===== src/rtl/parity_seq_ctrl.sv =====
// parity_seq_ctrl: accumulates the XOR parity of a len-word packet and flags a mismatch against exp_par.
// Define PARITY_ERRCNT_EN to add the saturating err_cnt mismatch counter port.
module parity_seq_ctrl (
  input  logic       clk,
  input  logic       rst_n,
  input  logic       start,
  input  logic [3:0] len,
  input  logic       exp_par,
  input  logic       abort,
  input  logic       in_valid,
  output logic       in_ready,
  input  logic [6:0] in_data,
  output logic       busy,
  output logic       done,
  output logic       par_out,
  output logic       err
`ifdef PARITY_ERRCNT_EN
  ,
  output logic [7:0] err_cnt
`endif
);
  typedef enum logic [1:0] {IDLE, RUN, CHECK} state_t;
  state_t     r_state, w_next;
  logic [3:0] r_len, r_cnt;
  logic       r_exp, r_acc, r_par_out, r_err;
  logic       w_accept, w_last, w_acc_par;
  assign in_ready  = r_state == RUN;
  assign busy      = r_state != IDLE;
  assign done      = r_state == CHECK;
  assign par_out   = r_par_out;
  assign err       = r_err;
  // abort beats a simultaneous accept, so the word never reaches the accumulator
  assign w_accept  = in_ready & in_valid & ~abort;
  assign w_last    = w_accept & (r_cnt + 4'd1 == r_len);
  assign w_acc_par = r_acc ^ (^in_data);
  always_comb begin
    w_next = r_state;
    w_next = r_state == IDLE ? (start ? RUN : IDLE) :
             r_state == RUN  ? (abort ? IDLE : (w_last ? CHECK : RUN)) : IDLE;
  end
  always_ff @(posedge clk or negedge rst_n) begin
    if (!rst_n) begin
      r_state   <= IDLE;
      r_len     <= '0;
      r_cnt     <= '0;
      r_exp     <= 1'b0;
      r_acc     <= 1'b0;
      r_par_out <= 1'b0;
      r_err     <= 1'b0;
    end else begin
      r_state <= w_next;
      if (r_state == IDLE && start) begin
        r_len     <= len == 4'd0 ? 4'd1 : len;
        r_exp     <= exp_par;
        r_acc     <= 1'b0;
        r_cnt     <= '0;
        r_par_out <= 1'b0;
        r_err     <= 1'b0;
      end
      if (w_accept) begin
        r_acc <= w_acc_par;
        r_cnt <= r_cnt + 4'd1;
      end
      // results land with the CHECK state so done, par_out and err appear together
      if (w_last) begin
        r_par_out <= w_acc_par;
        r_err     <= w_acc_par != r_exp;
      end
    end
  end
`ifdef PARITY_ERRCNT_EN
  logic [7:0] r_err_cnt;
  assign err_cnt = r_err_cnt;
  always_ff @(posedge clk or negedge rst_n) begin
    if (!rst_n) r_err_cnt <= '0;
    else if (r_state == CHECK && r_err && r_err_cnt != 8'hFF) r_err_cnt <= r_err_cnt + 8'd1;
  end
`endif
endmodule


===== config.mk =====
export PLATFORM = ihp-sg13g2
export DESIGN_NAME = parity_seq_ctrl
export DESIGN_NICKNAME = d
export VERILOG_FILES = /design/src/rtl/parity_seq_ctrl.sv
export SDC_FILE = /design/constraint.sdc
export NUM_CORES = 1
export LEC_CHECK = 0
export ABC_CLOCK_PERIOD_IN_PS = 1250
export BUFFER_PORTS_ARGS = -buffer_cell sg13g2_buf_4
export CORE_AREA = 18 18 81 84
export DETAILED_ROUTE_END_ITERATION = 7
export DIE_AREA = 0 0 99 102
export GPL_TIMING_DRIVEN = 0
export SLEW_MARGIN = 5
export SYNTH_ARGS = -nofsm -noshare
export SYNTH_HDL_FRONTEND = slang
export SYNTH_SLANG_ARGS = --single-unit

===== constraint.sdc =====
create_clock -name clk -period 1.25 [get_ports clk]
set_input_delay 0.1875 -clock clk [delete_from_list [all_inputs] [get_ports clk]]
set_output_delay 0.1875 -clock clk [all_outputs]
set_load 0.005 [all_outputs]

==> reports/results.txt, run 1 <==
Post-Syn Area: 1410 um^2
Initial Util: 35.1%
skew final: 0.472 ps
Detail Route Antenna Nets: 0
DIE HEIGHT: 102 um
clock latency at the later pin of the worst-skew pair: 170 ps
fin crit period: 1170 ps
Clk pin slew, worst setup/hold paths: 70 ps
Layout Area Growth over Synthesis: 26.8%
DR iter-0 viols: 36
placed insts: 102
Post-Syn Instances: 76
cell chain of the critical path: buf_8 > nand3_1 > xor2_1 > xor2_1 > and4_1 > buf_8 > mux2_1
#FFs+latches synth: 14
setup_tns: 0 ps
pin count of the biggest net entering global routing: 9
vias in the first global route: 633
Pleak: 151 nW
DR DRC count: 0
Buffers on Ports: 21
antenna violations before repair: 0
CTS Buf Count: 3
most used routing layer: Metal2
final WL: 2.48 mm
Slew Viols, Final: 0
row count: 17
outcome: finished clean
slowest cell on the critical path: dfrbpq_2
Final Hold Vio Count: 0
crit-path max FO: 8
Synthesized Nets: 93
GR Util Metal3: 5.20%
share of cells above drive strength 1: 26.4%
IO Pins: 22
startpoint types: flip-flop
DR WL/cell: 23.4 um
Die ar.: 10100 um^2
Metal2 Track Usage GR: 9.87%
CTS tree: built
Most used DFF post-synth: dfrbpq_1
yosys warns: 1
# diodes: 0
grt Metal4 use: 0%
grt total ovfl: 0
CP Data Required Time: 1320 ps
Placeable Area: 4010 um^2
Die Wd: 99 um
Fmax achieved: 856 MHz
count of final setup violators: 0
# fillers: 243
CTS Buffer Depth: 2
first-pass GRT wire length: 4.05 mm
vias per cell: 5.55
worst path arrival time: 1230 ps
gpl congestion: 0.475
via count: 588
Synth cell types: 21
htree depth: 1
Root Buffer: buf_2
# clock sinks: 14
kind of critical path: reg2reg
Syn Area/Cell: 18.5 um^2
final non-filler cell total: 106
Max-cap violations: 0
CTS Hold Buffers Added: 0
Worst path max stage delay: 210 ps
relative slew slack: 90.8%
post-synthesis sequential area ratio: 48.8%
RSZ-0062 raised after global routing: false
Final HPWL DP: 1.99 mm
tap cells: 0
Worst Hold Class: in2reg
nets: 125
max-fanout violation count: 0
first-pass detailed-route iteration total: 4
All-Layer GR Usage: 3.65%
peak supply drop: 4.72 mV
CP Capture Type: flip-flop
fraction of the cycle the final worst path needs: 93.4%
Worst Tran Pin Value: 230 ps
PwrDens: 655 nW/um^2
==> worst paths after layout <==
check,start,to,slack [ps],cells past startpoint
max,r_cnt[0]$_DFFE_PN0P_,par_out$_DFFE_PN0P_,80,7
min,exp_par,r_exp$_DFFE_PN0P_,200,2
max reg2reg,r_cnt[0]$_DFFE_PN0P_,par_out$_DFFE_PN0P_,80,7
min reg2reg,r_acc$_DFFE_PN0P_,r_acc$_DFFE_PN0P_,310,2
max in group asynchronous,rst_n,r_exp$_DFFE_PN0P_,780,2
min in group asynchronous,rst_n,r_cnt[0]$_DFFE_PN0P_,390,2
==> layer usage <==
| layer | wire length, um | up-vias |
|---|---|---|
| Metal5 | 0 | - |
| Metal4 | 34 | 0 |
| Metal3 | 981 | 11 |
| Metal2 | 1460 | 253 |
| Metal1 | - | 324 |
==> cell type report <==
type                       count  area [um^2]  area share [%]
buffer                         4         45.4            2.54
clock buffer                   3         27.2            1.53
inverter                       4         21.8            1.22
multi-input combinational     53          630            35.3
sequential                    14          688            38.6
timing repair buffer          28          372            20.9
==> placed cells by master (no fill, tap or decap), types with 2 or more instances in the layout <==
master / count
xnor2_1: 6
buf_8: 2
a21o_1: 2
inv_1: 4
mux2_1: 7
nor3_1: 3
buf_1: 9
dfrbpq_1: 13
nand2b_1: 3
xor2_1: 6
buf_4: 21
buf_2: 3
or2_1: 2
nor2b_1: 2
nand3b_1: 2
nand3_1: 4
a21oi_1: 3
o21ai_1: 7
and2_1: 2
==> synthesized netlist by cell type (3+ instances only) <==
cell,number,area (um^2)
dfrbpq_1,14,686
xnor2_1,6,87.1
nand3_1,4,36.3
nand2b_1,3,27.2
nor3_1,3,27.2
o21ai_1,7,63.5
inv_1,4,21.8
mux2_1,7,127
buf_1,3,21.8
xor2_1,6,87.1
a21oi_1,3,27.2
==> power by group <==
part	switching [mW]	total, mW	internal, mW
Clock	0.0848	0.133	0.0483
Combinational	0.120	0.293	0.173
Sequential	0.0376	0.742	0.704
Total	0.243	1.17	0.925
==> what timing repair did <==
action                                  CTS  global route
setup buffers                             1             1
endpoints found under the setup margin    3             3
pin swaps                                 0             2
resized for setup                         2             2
==> registers in the layout (all words and copies together) (netlist names) <==
name,cells
r_acc,1
err,1
r_exp,1
r_cnt,4
r_len,4
r_state,2
par_out,1
==> kinds of logic after synthesis <==
kind of cell,after synthesis,synth area share [%]
and+or+nand+nor,22,15.1
DFF,14,48.8
AOI/OAI and AO/OA,12,8.26
xor gates and xnor gates,12,12.4
buffers and inverters,9,6.45
muxes,7,9.03
==> worst max-delay path, delay by kind of cell, from the launching register on <==
family                    cells  cell delay [ps]
and+or+nand+nor               2              270
buffers and inverters         2              160
muxes                         1              150
DFF                           1              210
xor gates and xnor gates      2              280
==> metrics by stage <==
step	hold slack [ps]	instance area [um^2]	util, %	setup slack (ps)	power (mW)
final	195	1780	44.5	82.2	1.17
after floorplan	274	1410	-	164	0.941
after global routing	176	1780	44.5	4.89	1.22
after detailed placement	296	1750	43.6	-81.2	1.05
after CTS	190	1790	44.6	6.10	1.18
after global placement	291	1710	42.7	94.7	1.03
(Power assumes the default switching activity.)
==> run 2, diff against run 1 <==
--- a/config.mk
+++ b/config.mk
@@ -11,6 +11,8 @@
 export DETAILED_ROUTE_END_ITERATION = 7
 export DIE_AREA = 0 0 99 102
 export GPL_TIMING_DRIVEN = 0
+export RECOVER_POWER = 100
+export SETUP_SLACK_MARGIN = 0.4
 export SLEW_MARGIN = 5
 export SYNTH_ARGS = -nofsm -noshare
 export SYNTH_HDL_FRONTEND = slang
==> reports/results.txt, run 2 (synthesis gave the netlist of run 1 again) <==
All-Layer GR Usage: 3.82% (+0.17 points)
count of final setup violators: 0 (unchanged)
fin crit period: 1220 ps (+51.7 ps)
CP Capture Type: flip-flop
skew final: 1.15 ps (+0.675 ps)
# diodes: 0 (unchanged)
Pleak: 137 nW (-9.1%)
Final HPWL DP: 1.85 mm (-6.8%)
CTS Hold Buffers Added: 0 (unchanged)
multi-input logic area: 637 um^2 (+1.2%)
Worst Hold Class: in2reg
Worst Tran Pin Value: 218 ps (-11.5 ps)
DR DRC count: 0 (unchanged)
Max-cap violations: 0 (unchanged)
placed insts: 102 (unchanged)
antenna violations before repair: 0 (unchanged)
final WL: 2.62 mm (+5.9%)
Initial Util: 35.1% (unchanged)
peak supply drop: 6.04 mV (+28%)
RSZ-0062 raised after global routing: true
first-pass GRT wire length: 4.11 mm (+1.6%)
worst path arrival time: 1280 ps (+50 ps)
Die Wd: 99 um (unchanged)
clock latency at the later pin of the worst-skew pair: 170 ps (about the same)
DIE HEIGHT: 102 um (unchanged)
crit-path max FO: 6 (-2)
nets: 141 (+13%)
Fmax achieved: 820 MHz (-4.2%)
Clk pin slew, worst setup/hold paths: 70 ps (about the same)
pin count of the biggest net entering global routing: 9 (unchanged)
Metal4 WL: 16 um (-53%)
CP Data Required Time: 1320 ps (about the same)
gpl congestion: 0.486 (+2.3%)
first-pass detailed-route iteration total: 4 (unchanged)
FF/Latch Area: 688 um^2 (unchanged)
setup_tns: 0 ps (unchanged)
htree depth: 1 (unchanged)
CTS tree: built
DR WL/cell: 21.5 um (-8.0%)
Slew Viols, Final: 0 (unchanged)
max-fanout violation count: 0 (unchanged)
share of cells above drive strength 1: 27.0% (+0.63 points)
worst hold slack: 199 ps (+4.26 ps)
Final Hold Vio Count: 0 (unchanged)
Die ar.: 10100 um^2 (unchanged)
startpoint types: flip-flop
wire length on Metal3: 1.04 mm (+6.3%)
fin worst setup slack: 30.5 ps (-51.7 ps)
via count: 625 (+6.3%)
Place WS: -62.7 ps (+18.5 ps)
vias per cell: 5.12 (-7.6%)
relative slew slack: 91.3% (+0.46 points)
max layer used: Metal4
Layout Area Growth over Synthesis: 51.4%
# fillers: 222 (-8.6%)
final non-filler cell total: 122 (+15%)
outcome: finished clean
vias in the first global route: 646 (+2.1%)
kind of critical path: reg2reg
fraction of the cycle the final worst path needs: 97.6% (+4.1 points)
tap cells: 0 (unchanged)
CTS Buffer Depth: 2 (unchanged)
# clock sinks: 14 (unchanged)
Detail Route Antenna Nets: 0 (unchanged)
Placeable Area: 4010 um^2 (unchanged)
Metal2 WL: 1.56 mm (+7.0%)
DR iter-0 viols: 11 (-69%)
row count: 17 (unchanged)
Buffers on Ports: 21 (unchanged)
commonest non-fill, non-tap cell in the layout: buf_1
Power Total: 1.31 mW (+12%)
most frequent cells in the layout: 17 x buf_1, 15 x buf_4, 13 x dfrbpq_1
IO Pins: 22 (unchanged)
biggest regs: r_cnt x4, r_len x4, r_state x2
Root Buffer: buf_2
CTS Buf Count: 3 (unchanged)
PwrDens: 617 nW/um^2 (-5.7%)
grt total ovfl: 0 (unchanged)
==> run 2: cell types whose count changed in the layout (fill, tap and decap cells not counted), sizes merged <==
cell	delta
buf	+12
dlygate4sd2	+4
==> run 2: final timing paths <==
| check | from | end | slack [ps] | depth (start not counted) |
|---|---|---|---|---|
| worst max register to register | r_cnt[0]$_DFFE_PN0P_ | par_out$_DFFE_PN0P_ | 30 | 8 |
| worst min-delay path | exp_par | r_exp$_DFFE_PN0P_ | 200 | 2 |
| worst max-delay path | r_cnt[0]$_DFFE_PN0P_ | par_out$_DFFE_PN0P_ | 30 | 8 |
| min in group asynchronous | rst_n | r_cnt[0]$_DFFE_PN0P_ | 500 | 2 |
| max in group asynchronous | rst_n | r_state[0]$_DFF_PN0_ | 670 | 2 |
| worst min register to register | r_cnt[3]$_DFFE_PN0P_ | r_cnt[3]$_DFFE_PN0P_ | 310 | 2 |
==> run 2: metal layers <==
layer   up-vias  GRT usage (%)
Metal2      260           10.3
Metal5        -              0
Metal3        4           5.46
Metal1      361              -
Metal4        0              0
==> run 2: stage by stage <==
stage | util [%] | instance area [um^2]
global route | 53.1 | 2130
floorplan | - | 1420
CTS | 51.5 | 2060
finish | 53.1 | 2130
global placement | 42.9 | 1720
detailed placement | 43.8 | 1760
==> run 2: worst max-delay path, stage by stage, from the launching register on <==
cell and delay, ps:
dfrbpq_2 210, buf_8 70, buf_16 60, nand3_1 90, xor2_1 150, xor2_1 140
and4_1 170, buf_8 80, mux2_1 150
==> run 2: cell type report <==
| class | count | share of cell area, % |
|---|---|---|
| inverter | 4 | 1.02 |
| multi-input combinational | 53 | 29.9 |
| timing repair buffer | 43 | 30.3 |
| clock buffer | 3 | 1.28 |
| sequential | 14 | 32.3 |
| buffer | 5 | 5.12 |
==> run 2: timing repair <==
item	4_1_cts	5_1_grt
endpoints found under the hold margin	0	0
setup buffers	15	2
pin swaps	9	3
setup endpoints to repair	14	17
gates resized for setup	18	11
==> run 2: power by group <==
part | internal, mW | switching, mW
clock | 0.0483 | 0.0836
sequential | 0.704 | 0.0341
combinational | 0.291 | 0.153
